$ cat src/rtl/tiny_pkg.sv
// Shared types and constants for the boot-time program loader.
// Holds the loader FSM state encoding, the frame header byte and the
// width of the little-endian address/count fields.
package tiny_pkg;

    typedef enum logic [3:0] {
        ST_IDLE,
        ST_ADDR_LO,
        ST_ADDR_HI,
        ST_CNT_LO,
        ST_CNT_HI,
        ST_DATA,
        ST_CHECK,
        ST_DONE,
        ST_ERROR
    } loader_state_t;

    localparam logic [7:0] LOADER_HEADER      = 8'hA5;
    localparam int         LOADER_FIELD_BYTES = 2;

endpackage

$ cat src/rtl/loader_word_pack.sv
// Byte-to-word assembler: places each accepted byte into the word from the LSB upward.
// Ports: clk/reset, i_clear (restart at byte 0), i_byte_vld/i_byte (accepted byte),
//        o_word (word including the current byte), o_word_done (current byte completes a word).
module loader_word_pack #(
    parameter int WIDTH = 16
) (
    input  logic             clk,
    input  logic             reset,
    input  logic             i_clear,
    input  logic             i_byte_vld,
    input  logic [7:0]       i_byte,
    output logic [WIDTH-1:0] o_word,
    output logic             o_word_done
);

    localparam int BPW = WIDTH / 8;
    localparam int CW  = (BPW > 1) ? $clog2(BPW) : 1;

    logic [CW-1:0]    r_cnt;
    logic [WIDTH-1:0] r_word;

    // The current byte is merged combinationally so the completed word is
    // available in the same cycle its final byte is accepted.
    always_comb begin
        o_word = r_word;
        for (int b = 0; b < BPW; b++) begin
            if (r_cnt == CW'(b)) begin
                o_word[b*8 +: 8] = i_byte;
            end
        end
    end

    assign o_word_done = i_byte_vld && (r_cnt == CW'(BPW - 1));

    always_ff @(posedge clk or posedge reset) begin
        if (reset) begin
            r_cnt  <= '0;
            r_word <= '0;
        end else if (i_clear) begin
            r_cnt  <= '0;
            r_word <= '0;
        end else if (i_byte_vld) begin
            r_word <= o_word;
            r_cnt  <= o_word_done ? '0 : r_cnt + CW'(1);
        end
    end

endmodule

$ cat src/rtl/program_loader.sv
// Boot loader: parses A5/addr/cnt/data/chk frames, writes words to memory, releases run on a good checksum.
// Ports: clk/reset, in_valid/in_data/in_ready byte stream, wr_en/wr_addr/wr_data memory write port,
//        busy (frame in progress), run (sticky, program loaded), error (last frame failed checksum).
module program_loader
    import tiny_pkg::*;
#(
    parameter int WIDTH = 16
) (
    input  logic             clk,
    input  logic             reset,
    input  logic             in_valid,
    input  logic [7:0]       in_data,
    output logic             in_ready,
    output logic             wr_en,
    output logic [WIDTH-1:0] wr_addr,
    output logic [WIDTH-1:0] wr_data,
    output logic             busy,
    output logic             run,
    output logic             error
);

    localparam int FW = LOADER_FIELD_BYTES * 8;

    loader_state_t    r_state;
    loader_state_t    w_next;
    logic [WIDTH-1:0] r_addr;
    logic [WIDTH-1:0] r_cnt;
    logic [7:0]       r_sum;

    logic             w_acc;
    logic             w_hdr;
    logic             w_in_data_st;
    logic [FW-1:0]    w_addr_full;
    logic [FW-1:0]    w_cnt_full;
    logic [WIDTH-1:0] w_addr_field;
    logic [WIDTH-1:0] w_cnt_field;
    logic [WIDTH-1:0] w_word;
    logic             w_word_done;

    assign in_ready = (r_state != ST_DONE);
    assign w_acc    = in_valid && in_ready;
    // A header restarts a frame from IDLE or after a checksum failure.
    assign w_hdr    = w_acc && (in_data == LOADER_HEADER) &&
                      ((r_state == ST_IDLE) || (r_state == ST_ERROR));
    assign w_in_data_st = (r_state == ST_DATA);

    // Hi byte joins the stored lo byte; truncation drops it when WIDTH is 8.
    assign w_addr_full  = {in_data, r_addr[7:0]};
    assign w_cnt_full   = {in_data, r_cnt[7:0]};
    assign w_addr_field = w_addr_full[WIDTH-1:0];
    assign w_cnt_field  = w_cnt_full[WIDTH-1:0];

    loader_word_pack #(.WIDTH(WIDTH)) u_pack (
        .clk         (clk),
        .reset       (reset),
        .i_clear     (w_hdr),
        .i_byte_vld  (w_acc && w_in_data_st),
        .i_byte      (in_data),
        .o_word      (w_word),
        .o_word_done (w_word_done)
    );

    always_comb begin
        w_next = r_state;
        case (r_state)
            ST_IDLE, ST_ERROR: if (w_hdr) w_next = ST_ADDR_LO;
            ST_ADDR_LO:        if (w_acc) w_next = ST_ADDR_HI;
            ST_ADDR_HI:        if (w_acc) w_next = ST_CNT_LO;
            ST_CNT_LO:         if (w_acc) w_next = ST_CNT_HI;
            ST_CNT_HI:         if (w_acc) w_next = (w_cnt_field == '0) ? ST_CHECK : ST_DATA;
            ST_DATA:           if (w_word_done && (r_cnt == WIDTH'(1))) w_next = ST_CHECK;
            ST_CHECK:          if (w_acc) w_next = (in_data == r_sum) ? ST_DONE : ST_ERROR;
            ST_DONE:           w_next = ST_DONE;
            default:           w_next = ST_IDLE;
        endcase
    end

    always_ff @(posedge clk or posedge reset) begin
        if (reset) begin
            r_state <= ST_IDLE;
        end else begin
            r_state <= w_next;
        end
    end

    always_ff @(posedge clk or posedge reset) begin
        if (reset) begin
            r_addr  <= '0;
            r_cnt   <= '0;
            r_sum   <= '0;
            wr_en   <= 1'b0;
            wr_addr <= '0;
            wr_data <= '0;
        end else begin
            wr_en <= 1'b0;
            if (w_hdr) begin
                r_sum <= '0;
            end else if (w_acc && (r_state inside {ST_ADDR_LO, ST_ADDR_HI, ST_CNT_LO,
                                                   ST_CNT_HI, ST_DATA})) begin
                r_sum <= r_sum + in_data;
            end
            if (w_acc) begin
                case (r_state)
                    ST_ADDR_LO: r_addr <= WIDTH'(in_data);
                    ST_ADDR_HI: r_addr <= w_addr_field;
                    ST_CNT_LO:  r_cnt  <= WIDTH'(in_data);
                    ST_CNT_HI:  r_cnt  <= w_cnt_field;
                    default:    ;
                endcase
            end
            if (w_word_done) begin
                wr_en   <= 1'b1;
                wr_addr <= r_addr;
                wr_data <= w_word;
                r_addr  <= r_addr + WIDTH'(1);
                r_cnt   <= r_cnt - WIDTH'(1);
            end
        end
    end

    assign busy  = r_state inside {ST_ADDR_LO, ST_ADDR_HI, ST_CNT_LO, ST_CNT_HI,
                                   ST_DATA, ST_CHECK};
    assign run   = (r_state == ST_DONE);
    assign error = (r_state == ST_ERROR);

endmodule

$ cat config.mk
export PLATFORM = ihp-sg13g2
export DESIGN_NAME = program_loader
export DESIGN_NICKNAME = d
export VERILOG_FILES = /design/src/rtl/tiny_pkg.sv /design/src/rtl/loader_word_pack.sv /design/src/rtl/program_loader.sv
export SDC_FILE = /design/constraint.sdc
export NUM_CORES = 1
export LEC_CHECK = 0
export BUFFER_PORTS_ARGS = -buffer_cell sg13g2_buf_1
export CELL_PAD_IN_SITES_DETAIL_PLACEMENT = 1
export CELL_PAD_IN_SITES_GLOBAL_PLACEMENT = 2
export CORE_AREA = 24 24 183 186
export DETAILED_ROUTE_END_ITERATION = 12
export DIE_AREA = 0 0 207 210
export PLACE_DENSITY_LB_ADDON = 0.05
export SLEW_MARGIN = 5
export SYNTH_ARGS = -nofsm -noshare
export SYNTH_HDL_FRONTEND = slang
export SYNTH_SLANG_ARGS = --single-unit
$ cat constraint.sdc
create_clock -name clk -period 1.91 [get_ports clk]
set_input_delay 0.382 -clock clk [delete_from_list [all_inputs] [get_ports clk]]
set_output_delay 0.382 -clock clk [all_outputs]
set_load 0.02 [all_outputs]
# Yosys cells after proc, flatten, opt, wreduce, memory -nomap -nowiden
# Index checks and enable logic that the tools add are counted.
# totals
elab_cells	87
reg_bits	94
input_bits	11
out_inout_bits	37
# classes
reduce_logical	25
mux	26
addsub	4
eq_ne	21
# ops
cell	n
$mux 16	6
$pmux 16 s2	2
$mux 4	8
$mux 8	4
$pmux 4 s8	1
$add 16x1->16 const B	1
$eq 16x1->1 const B	1
$eq 4x3->1 const B	4
$logic_not 16->1	1
$sub 16x1->16 const B	1
$ne 2x2->1 const B	5
$reduce_bool 2->1	5
$add 8x8->8	1
$eq 4x2->1 const B	2
$eq 8x8->1	1
$eq 8x8->1 const B	1
$ne 2x1->1 const B	4
$logic_and 1x1->1	7
$reduce_and 7->1	1
$reduce_and 3->1	2
$reduce_bool 3->1	2
$reduce_bool 6->1	1
$reduce_bool 5->1	1
$eq 4x1->1 const B	1
other kinds (9)	13

# Depth between registers and ports, before layout
# Gate-level depths: netlist of run 1.
# logic_depth
word_depth	7
ltp_mapped	11
ltp_nobuf	9

# Cells and area by module
# A second synthesis of run 1 with hierarchy kept.
# hier_totals
cells_unflattened	557
area_unflattened_um2	9809.7
# by_module_without_submodules
module	seq_area_each_um2	area_per_inst_um2	cells_per_inst	instances
program_loader	3772.1	7991.7	472	1
loader_word_pack	832.8	1818.0	85	1

# Least setup slack after synthesis of run 1
# No wires, ideal clock.
# synth_path
kind	input to register
start	input in_data[0]
end	register r_sum[6]
setup_time_ns	0.121
n_path_buf	1
path_stages	8
arrival_time_ns	1.385
setup_slack_ns	0.404
path_cell_list	buf_16 nand3_1 a221oi_1 a221oi_1 and3_1 or3_2 a21oi_1 nand3b_1
# synth_between
elab_chain_cells	4
word_cells_on_any_way	7
cone_classes	add/sub: 1; eq/ne: 1; mux: 2; reduce/logical: 3
# synth_rtl
element	line	text
start: declaration	program_loader.sv:12	input logic [7:0] in_data,
parallel branches: the longest is 4 deep, another holds $add 8x8->8	--	
end signal: assignment	program_loader.sv:100	r_sum <= r_sum + in_data;
end: declaration	program_loader.sv:28	logic [7:0] r_sum;
# Several ways; the timed one is not identified. The select of a mux whose other input is x is not followed.
# A chain may end at the register's enable or synchronous reset.

# Worst setup path after layout of run 1
# layout_path
start	register r_state[0]
end	output busy
# layout_between
elab_chain_cells	2
word_cells_on_any_way	7
cone_classes	eq/ne: 6; reduce/logical: 1
# layout_rtl
element	line	text
start: declaration	program_loader.sv:24	loader_state_t r_state;
start signal: assignment	program_loader.sv:82	r_state <= w_next;
$eq 4x1->1, or another cell as far along	program_loader.sv:121	assign busy = r_state inside {ST_ADDR_LO, ST_ADDR_HI, ST_CNT_LO, ST_CNT_HI,
$reduce_bool 6->1 *	program_loader.sv:121	
end: declaration	program_loader.sv:17	output logic busy,
# Mark *: on every way between the ends. The rest lies on a longest branch, timed or not.

==> results of run 1 <==
-- critical path, delay by kind of cell (launching register included) --
| family | cells | cell delay [ns] |
|---|---|---|
| buffers and inverters | 3 | 0.43 |
| AND/OR/NAND/NOR | 2 | 0.28 |
| flip-flops | 1 | 0.23 |
| AO/OA/AOI/OAI | 1 | 0.10 |
-- registers in the layout (all words and copies together), names as in the netlist --
signal and count:
u_pack.r_cnt 1, wr_addr 16, r_sum 8, r_cnt 16
wr_data 16, r_addr 16, r_state 4, wr_en 1
u_pack.r_word 8
-- how the worst max path moves through the flow --
| stage | startpoint | to | slack [ns] | cells after the start |
|---|---|---|---|---|
| after floorplan | in_data[0] | r_sum[6] | 0.40 | 8 |
| after global placement | in_data[1] | r_sum[3] | 0.08 | 8 |
| after detailed placement | in_data[1] | r_sum[3] | 0.10 | 8 |
| after CTS | r_state[0] | busy | 0.16 | 6 |
| after global routing | r_state[0] | busy | 0.05 | 6 |
| final | r_state[0] | busy | 0.19 | 6 |
-- cells in the final DEF (no fill, tap or decap), types with 12 or more instances in the layout --
cell | Yosys | final
nand2_1 | 55 | 55
inv_1 | 30 | 39
a22oi_1 | 27 | 27
and2_1 | 12 | 12
a21oi_1 | 42 | 42
o21ai_1 | 97 | 97
nor3_1 | 18 | 18
buf_1 | 29 | 111
buf_16 | 1 | 16
nor2_1 | 55 | 55
mux2_1 | 22 | 22
dfrbpq_1 | 86 | 86
-- stage by stage --
step | power (µW) | cell area [µm²] | setup WS [ns] | hold slack (ns)
floorplan | 5450 | 8720 | 0.404 | 0.262
finish | 7940 | 9910 | 0.186 | 0.284
detailed placement | 6110 | 9110 | 0.104 | 0.278
global route | 8420 | 9910 | 0.0498 | 0.286
global placement | 6070 | 9110 | 0.0810 | 0.274
CTS | 8020 | 9910 | 0.158 | 0.278
-- area by class of cell --
type / count / area (µm²) / area share
Sequential cell: 86 / 4210 / 0.425
Multi-Input combinational cell: 401 / 3860 / 0.390
Timing Repair Buffer: 117 / 860 / 0.0868
Clock buffer: 17 / 749 / 0.0756
Inverter: 31 / 172 / 0.0174
Clock inverter: 10 / 54.4 / 0.00549
-- power breakdown --
part           internal (µW)  switching, µW  total, µW
sequential              3510            409       3920
combinational            811           1340       2150
clock                   1270            604       1870
-- routing by layer --
layer	share of wire	GRT usage	up-vias
Metal5	0	0	-
Metal4	0.015	0	0
Metal3	0.44	0.103	49
Metal2	0.54	0.163	2074
Metal1	-	-	2210
-- cell families after synthesis --
family,synth area share
xor+xnor,0.0200
compound gates,0.189
mux,0.0458
buf+inv,0.0739
flops,0.483
simple gates,0.188
==> impl_metrics.toml, run 1 <==
[clock_network]
cts.sink_count = 86
cts_tree = "built"
htreeDepth = 4
cts_setup_buffers = 0
numCtsBuffers = 17
cts_root_buf = "buf_8"
clkLatencyLatePin_ns = 0.31
clockBufferDepth = 2
cts.clk_slew.worst_paths_ns = 0.03
cts_resized = 0
hold_buffers = 0

[synth]
synth.cell_area_um2 = 8720
synthCells = 566
synth_fp_nets = 577
ys_ff_latch = 86
yosysTopAreaCellShare = 0.483
yosys_warnings = 1
yosysMostFrequentCell = "o21ai_1"
synth_area_leaders = "dfrbpq_1 48%, o21ai_1 10%, nand2_1 4.6%"
synth-main-ff-cell = "dfrbpq_1"
yosys.cell_types.count = 32
synth-seq-area-share = 0.483
post_synth.cell_area_avg_um2 = 15.4
synth_top_cell_by_area = "dfrbpq_1"
synth_common_cells = "97 x o21ai_1, 86 x dfrbpq_1, 55 x nand2_1, 55 x nor2_1, 42 x a21oi_1"

[drt]
drt_pre_antenna_iters = 4
antenna_left = 0
wl_metal4_um = 316
wl_per_cell_um = 31.1
wl_metal3_um = 9100
drt-metal2-wl_um = 11200
drt_iter0_markers = 211
via_per_inst = 6.55
postRouteWirelength_um = 20600
drcViolationCount = 0
via_count = 4333

[cells_and_area]
drive_gt1_frac = 0.0423
layoutNonFillerInstCount = 662
fillerInstances = 1803
antenna_cells = 0
postLayoutCoreUtil = 0.393
final_nets = 665
area_delta_synth_final_pct = 13.7

[worst_hold_path]
hp-start = "wr_addr[7]"
holdPathEnd = "wr_addr[7]"
min_path_type = "register to register"
whs_path_depth = 2

[setup_path]
reg2reg_depth = 7
cp.arrival_ns = 1.34
crit_path_max_incr_delay_ns = 0.23
path_class = "register to output port"
rr_startpoint = "r_state[0]"
reg2reg_to = "r_sum[3]"
cp.required_ns = 1.53
r2r_slack_ns = 0.28
cp_slowest_cell = "dfrbpq_1"
crit_chain = "buf_1, inv_1, nor2_1, a21oi_1, nor2b_1, buf_1"
worst_setup_path_end_kind = "output port"
path_max_fanout = 7
crit_path_frequent_cell = "buf_1"
cp-start-kind = "register"

[global_routing]
grt_max_degree = 17
grt_pass1_wl_um = 32500
overflow = 0
antenna_found_initial = 0
grt_pass1_vias = 4637
grt_use_total = 0.0652

[timing]
period_share = 0.903
worstMarginPinSlew_ns = 0.462
fin_crit_ns = 1.72
timing.fmax_mhz = 580
tns_ns = 0
max_slew_margin = 0.816
fin_worst_skew_ns = 0.0125
setup_viol = 0
drv_fanout = 1
rsz0062_at_grt = "false"
hold_viol_final = 0
finalMaxSlewViolations = 0

[placed_design]
gp_congestion = 0.476
portBuffers = 47
placed_cells = 635
dp_hpwl_um = 16000

[power_and_ir_drop]
leakage_uw = 0.944
powerDensity_nw_per_um2 = 802
ir_drop_v = 0.0142

[die]
die_h_um = 210
start_util = 0.346
ios = 48
fp.dieW_um = 207
nWellTaps = 0
dieArea_um2 = 43500
core_area_um2 = 25200
rows = 42

[run_status]
violations = "max-fanout violations"
status = "complete, but fails checks"

[run]
cap_violations = 0
(Power assumes the default switching activity.)
==> run 2: changes to the inputs <==
--- a/config.mk
+++ b/config.mk
@@ -5,12 +5,13 @@
 export SDC_FILE = /design/constraint.sdc
 export NUM_CORES = 1
 export LEC_CHECK = 0
+export ABC_AREA = 1
 export BUFFER_PORTS_ARGS = -buffer_cell sg13g2_buf_1
 export CELL_PAD_IN_SITES_DETAIL_PLACEMENT = 1
 export CELL_PAD_IN_SITES_GLOBAL_PLACEMENT = 2
-export CORE_AREA = 24 24 183 186
+export CORE_AREA = 24 24 182 185
 export DETAILED_ROUTE_END_ITERATION = 12
-export DIE_AREA = 0 0 207 210
+export DIE_AREA = 0 0 206 209
 export PLACE_DENSITY_LB_ADDON = 0.05
 export SLEW_MARGIN = 5
 export SYNTH_ARGS = -nofsm -noshare
==> impl_metrics.toml, run 2 <==
[clock_network]
htreeDepth = 4
clkLatencyLatePin_ns = 0.30
cts_setup_buffers = 0
hold_buffers = 0
clockBufferDepth = 2
numCtsBuffers = 17
cts.sink_count = 86
cts.clk_slew.worst_paths_ns = 0.03
cts_root_buf = "buf_8"
cts_tree = "built"
cts_resized = 0

[timing]
fin_worst_skew_ns = 0.0139
max_slew_margin = 0.842
finalMaxSlewViolations = 0
fin_crit_ns = 1.71
worstMarginPinSlew_ns = 0.397
drv_fanout = 1
tns_ns = 0
rsz0062_at_grt = "false"
setup_viol = 0
hold_viol_final = 0
hold_ws_ns = 0.295
timing.fmax_mhz = 584
period_share = 0.897

[global_routing]
grtUsagemetal3 = 0.108
use_metal2 = 0.147
grt_pass1_wl_um = 31000
grt_util_metal4 = 0
overflow = 0
grt_pass1_vias = 4583
antenna_found_initial = 0
grt_use_total = 0.0629
busiest_layer = "Metal2"
grt_max_degree = 17

[placed_design]
portBuffers = 47
gp_congestion = 0.498
dp_hpwl_um = 15700

[synth]
synth_fp_nets = 599
synthCells = 588
synth_xor_area_frac = 0.0122
yosysTopAreaCellShare = 0.505
yosysMostFrequentCell = "dfrbpq_1"
synth_comb_area_leader = "simple AND/OR/NAND/NOR gates"
synth.cell_area_um2 = 8340
synth-main-ff-cell = "dfrbpq_1"
synth_common_cells = "86 x dfrbpq_1, 85 x inv_1, 82 x nand2_1"
yosys_warnings = 1
post_synth.cell_area_avg_um2 = 14.2
synth_compound_area_frac = 0.156
ys_ff_latch = 86
synth-seq-area-share = 0.505
synth_top_cell_by_area = "dfrbpq_1"
synthSimpleGateAreaFrac = 0.238
yosys.cell_types.count = 28
synth_mux_area_frac = 0
synth_area_leaders = "dfrbpq_1 50%, nand2_1 7.1%, nor2_1 6.4%"

[power_and_ir_drop]
ir_drop_v = 0.00659
leakage_uw = 0.906
powerDensity_nw_per_um2 = 821

[cells_and_area]
drive_gt1_frac = 0.0535
final_nets = 695
antenna_cells = 0
final_common_cell = "buf_1"
area_delta_synth_final_pct = 16.1
final_cell_mix = "104 x buf_1, 94 x inv_1, 86 x dfrbpq_1"

[drt]
drt_pre_antenna_iters = 4
via_count = 4157
antenna_left = 0
drt_iter0_markers = 159
via_per_inst = 6.01
drcViolationCount = 0
postRouteWirelength_um = 19600
wl_per_cell_um = 28.3

[run_status]
violations = "max-fanout violations"
status = "complete, but fails checks"

[die]
nWellTaps = 0
fp.dieW_um = 206
die_h_um = 209
rows = 41
ios = 48
core_area_um2 = 24500
dieArea_um2 = 43100
start_util = 0.341

[run]
cap_violations = 0

[setup_path]
path_class = "register to register"
cp.arrival_ns = 1.88
worst_setup_path_end_kind = "register"
cp.required_ns = 2.08
path_max_fanout = 7
cp-start-kind = "register"

[worst_hold_path]
min_path_type = "register to register"
## run 2: changes by cell type in the layout (fill, tap and decap cells not counted), sizes merged, moves of 7 or more
cell | before | now
nand2 | 55 | 84
xnor2 | 10 | 3
o21ai | 97 | 47
nor2 | 57 | 76
and2 | 12 | 2
buf | 134 | 126
nand3 | 11 | 34
mux2 | 22 | 0
a21oi | 42 | 59
inv | 41 | 98
## run 2: layout make-up
| cell class | count | area [µm²] |
|---|---|---|
| Fill cell | 1778 | 14800 |
| Sequential cell | 86 | 4210 |
| Multi-Input combinational cell | 382 | 3380 |
| Timing Repair Buffer | 109 | 800 |
| Clock buffer | 17 | 749 |
| Inverter | 88 | 490 |
| Clock inverter | 10 | 54.4 |
## run 2: stage by stage
step,instance area (µm²),utilization,setup WS [ns],std cells,power (µW)
final,9690,0.396,0.198,692,7960
after floorplan,8350,-,0.443,588,5400
after detailed placement,8890,0.363,0.0396,665,6170
after global routing,9690,0.396,0.0227,692,8480
after global placement,8890,0.363,-0.00148,665,6110
after CTS,9690,0.396,0.205,692,8070
## run 2: kinds of logic (layout without fill, tap and decap cells)
group                  Yosys count  count (layout)
flip-flops                      86              86
buffers and inverters          120             224
AND/OR/NAND/NOR                240             240
XOR/XNOR                         7               7
AO/OA/AOI/OAI                  135             135
## run 2: worst paths after layout
path	from	to	slack [ns]	depth (start not counted)
hold / removal	wr_addr[2]	wr_addr[2]	0.29	2
setup / recovery	r_state[0]	r_state[0]	0.20	11
setup reg to reg	r_state[0]	r_state[0]	0.20	11
hold reg to reg	wr_addr[2]	wr_addr[2]	0.29	2
max in group asynchronous	reset	u_pack.r_cnt	1.03	4
min in group asynchronous	reset	u_pack.r_word[2]	0.35	2
## run 2: metal layers
layer   part of all wire  wire length (µm)
Metal3              0.48              9330
Metal2              0.51             10000
Metal5           0.00010                 2
Metal4             0.011               224
## run 2: worst max-delay path, cell delays in order, from the launching register on
cell and delay, ns:
dfrbpq_1 0.18, buf_1 0.13, nand2_1 0.08, nor2_1 0.07, inv_1 0.07, nand2_1 0.21, inv_1 0.19, nand3_1 0.24
a21oi_2 0.21, inv_1 0.09, nor2b_1 0.07, a22oi_1 0.06
## run 2: power breakdown
group	internal [µW]	total (µW)	switching, µW
Combinational	747	2210	1460
Clock	1270	1860	595
Sequential	3600	3890	285
Total	5620	7960	2340
==> run 3: changes to the inputs <==
--- a/config.mk
+++ b/config.mk
@@ -6,7 +6,7 @@
 export NUM_CORES = 1
 export LEC_CHECK = 0
 export ABC_AREA = 1
-export BUFFER_PORTS_ARGS = -buffer_cell sg13g2_buf_1
+export BUFFER_PORTS_ARGS = -buffer_cell sg13g2_buf_2
 export CELL_PAD_IN_SITES_DETAIL_PLACEMENT = 1
 export CELL_PAD_IN_SITES_GLOBAL_PLACEMENT = 2
 export CORE_AREA = 24 24 182 185
==> impl_metrics.toml, run 3 (synthesis results as in run 2) <==
[run_status]
status = "complete, but fails checks"
violations = "max-fanout violations"

[clock_network]
cts_tree = "built"
cts_root_buf = "buf_8"
cts.sink_count = 86
clkLatencyLatePin_ns = 0.31
clockBufferDepth = 2
numCtsBuffers = 17
htreeDepth = 4
cts.clk_slew.worst_paths_ns = 0.03

[timing]
worstMarginPinSlew_ns = 0.402
timing.fmax_mhz = 587
finalMaxSlewViolations = 0
worst_slack_ns = 0.207
fin_worst_skew_ns = 0.0182
hold_viol_final = 0
setup_viol = 0
rsz0062_at_grt = "false"
tns_ns = 0
max_slew_margin = 0.840
fin_crit_ns = 1.70
drv_fanout = 1
period_share = 0.892

[global_routing]
antenna_found_initial = 0
grt_pass1_wl_um = 30400
use_metal2 = 0.146
grt_util_metal4 = 0.000603
grt_max_degree = 17
grtUsagemetal3 = 0.105
grt_use_total = 0.0619
busiest_layer = "Metal2"
grt_pass1_vias = 4530
overflow = 0

[cells_and_area]
final_cell_mix = "94 x inv_1, 86 x dfrbpq_1, 82 x nand2_1"
area_delta_synth_final_pct = 16.8
postLayoutCoreUtil = 0.398
final_nets = 691
antenna_cells = 0
drive_gt1_frac = 0.121
final_common_cell = "inv_1"

[drt]
wl_per_cell_um = 28.5
drcViolationCount = 0
via_per_inst = 6.00
via_count = 4129
postRouteWirelength_um = 19600
antenna_left = 0
drt_iter0_markers = 158
drt_pre_antenna_iters = 4

[power_and_ir_drop]
clock_power_share = 0.232
powerDensity_nw_per_um2 = 825
p_sw_frac = 0.292
netSwitchingPower_uw = 2350
seq_power_share = 0.483
p_int_uw = 5690
power_frac_comb = 0.284
ir_drop_v = 0.00970
leakage_uw = 0.906

[placed_design]
portBuffers = 47
dp_slack_ns = 0.159
gp_congestion = 0.501
dp_hpwl_um = 15500

[die]
rows = 41
dieArea_um2 = 43100
nWellTaps = 0
ios = 48
core_area_um2 = 24500
fp.dieW_um = 206
die_h_um = 209
start_util = 0.341

[setup_path]
cp.arrival_ns = 1.88
path_class = "register to register"
rr_startpoint = "r_state[2]"
cp.required_ns = 2.09
path_max_fanout = 8
r2r_slack_ns = 0.21
reg2reg_depth = 12
worst_setup_path_end_kind = "register"
reg2reg_to = "wr_data[3]"
cp-start-kind = "register"

[worst_hold_path]
min_path_type = "register to register"
holdPathEnd = "wr_addr[0]"
hp-start = "wr_addr[0]"
whs_path_depth = 2

[run]
cap_violations = 0
## run 3: cell type report
class                   instances  area, µm²
inverters                      88        490
fillers                      1778      14700
flip-flops and latches         86       4210
multi-input cells             382       3380
repair buffers                105        855
clock inverters                10       54.4
clock buffers                  17        749
## run 3: power by group through the flow
| stage | combinational [µW] | clock (µW) | sequential [µW] |
|---|---|---|---|
| floorplan | 1370 | 0 | 4030 |
| global placement | 2310 | 0 | 3900 |
| detailed placement | 2330 | 0 | 3920 |
| CTS | 2350 | 1910 | 3900 |
| global route | 2610 | 1980 | 3960 |
| finish | 2290 | 1870 | 3890 |
## run 3: routing by layer
metal   up-vias  routed length (µm)
Metal5        -                   0
Metal4        0                 151
Metal3       24                9210
Metal2     1917               10200
Metal1     2188                   -
## run 3: worst max-delay path, stage by stage (launching register included)
cell and delay (ns):
dfrbpq_1 0.18, inv_1 0.06, nor2_2 0.06, inv_1 0.09, nor3_2 0.12, nand2_1 0.14
nor2_2 0.13, buf_1 0.14, buf_1 0.18, buf_2 0.16, buf_1 0.17, nor2_1 0.07
a21oi_1 0.08
## run 3: worst max path at each step
stage	startpoint	to	slack [ns]	cells after the start
global placement	in_data[3]	r_sum[2]	0.18	9
floorplan	in_data[1]	r_sum[7]	0.44	16
detailed placement	in_data[1]	r_sum[7]	0.16	16
finish	r_state[2]	wr_data[3]	0.21	12
CTS	r_state[2]	wr_data[3]	0.14	12
global route	r_state[2]	r_addr[3]	0.003	12
## run 3: through the flow
stage	cell area, µm²	hold slack [ns]	std cells	total power [µW]
after floorplan	8350	0.267	588	5400
after global placement	8940	0.277	661	6210
after detailed placement	8940	0.284	661	6240
after CTS	9740	0.294	688	8160
after global routing	9750	0.303	688	8550
final	9750	0.289	688	8040
## run 3: repair_timing
| action | 4_1_cts | 5_1_grt |
|---|---|---|
| resized for setup | 0 | 1 |
| setup buffers | 0 | 0 |
| setup endpoints to repair | 0 | 1 |
| hold buffers | 0 | 0 |
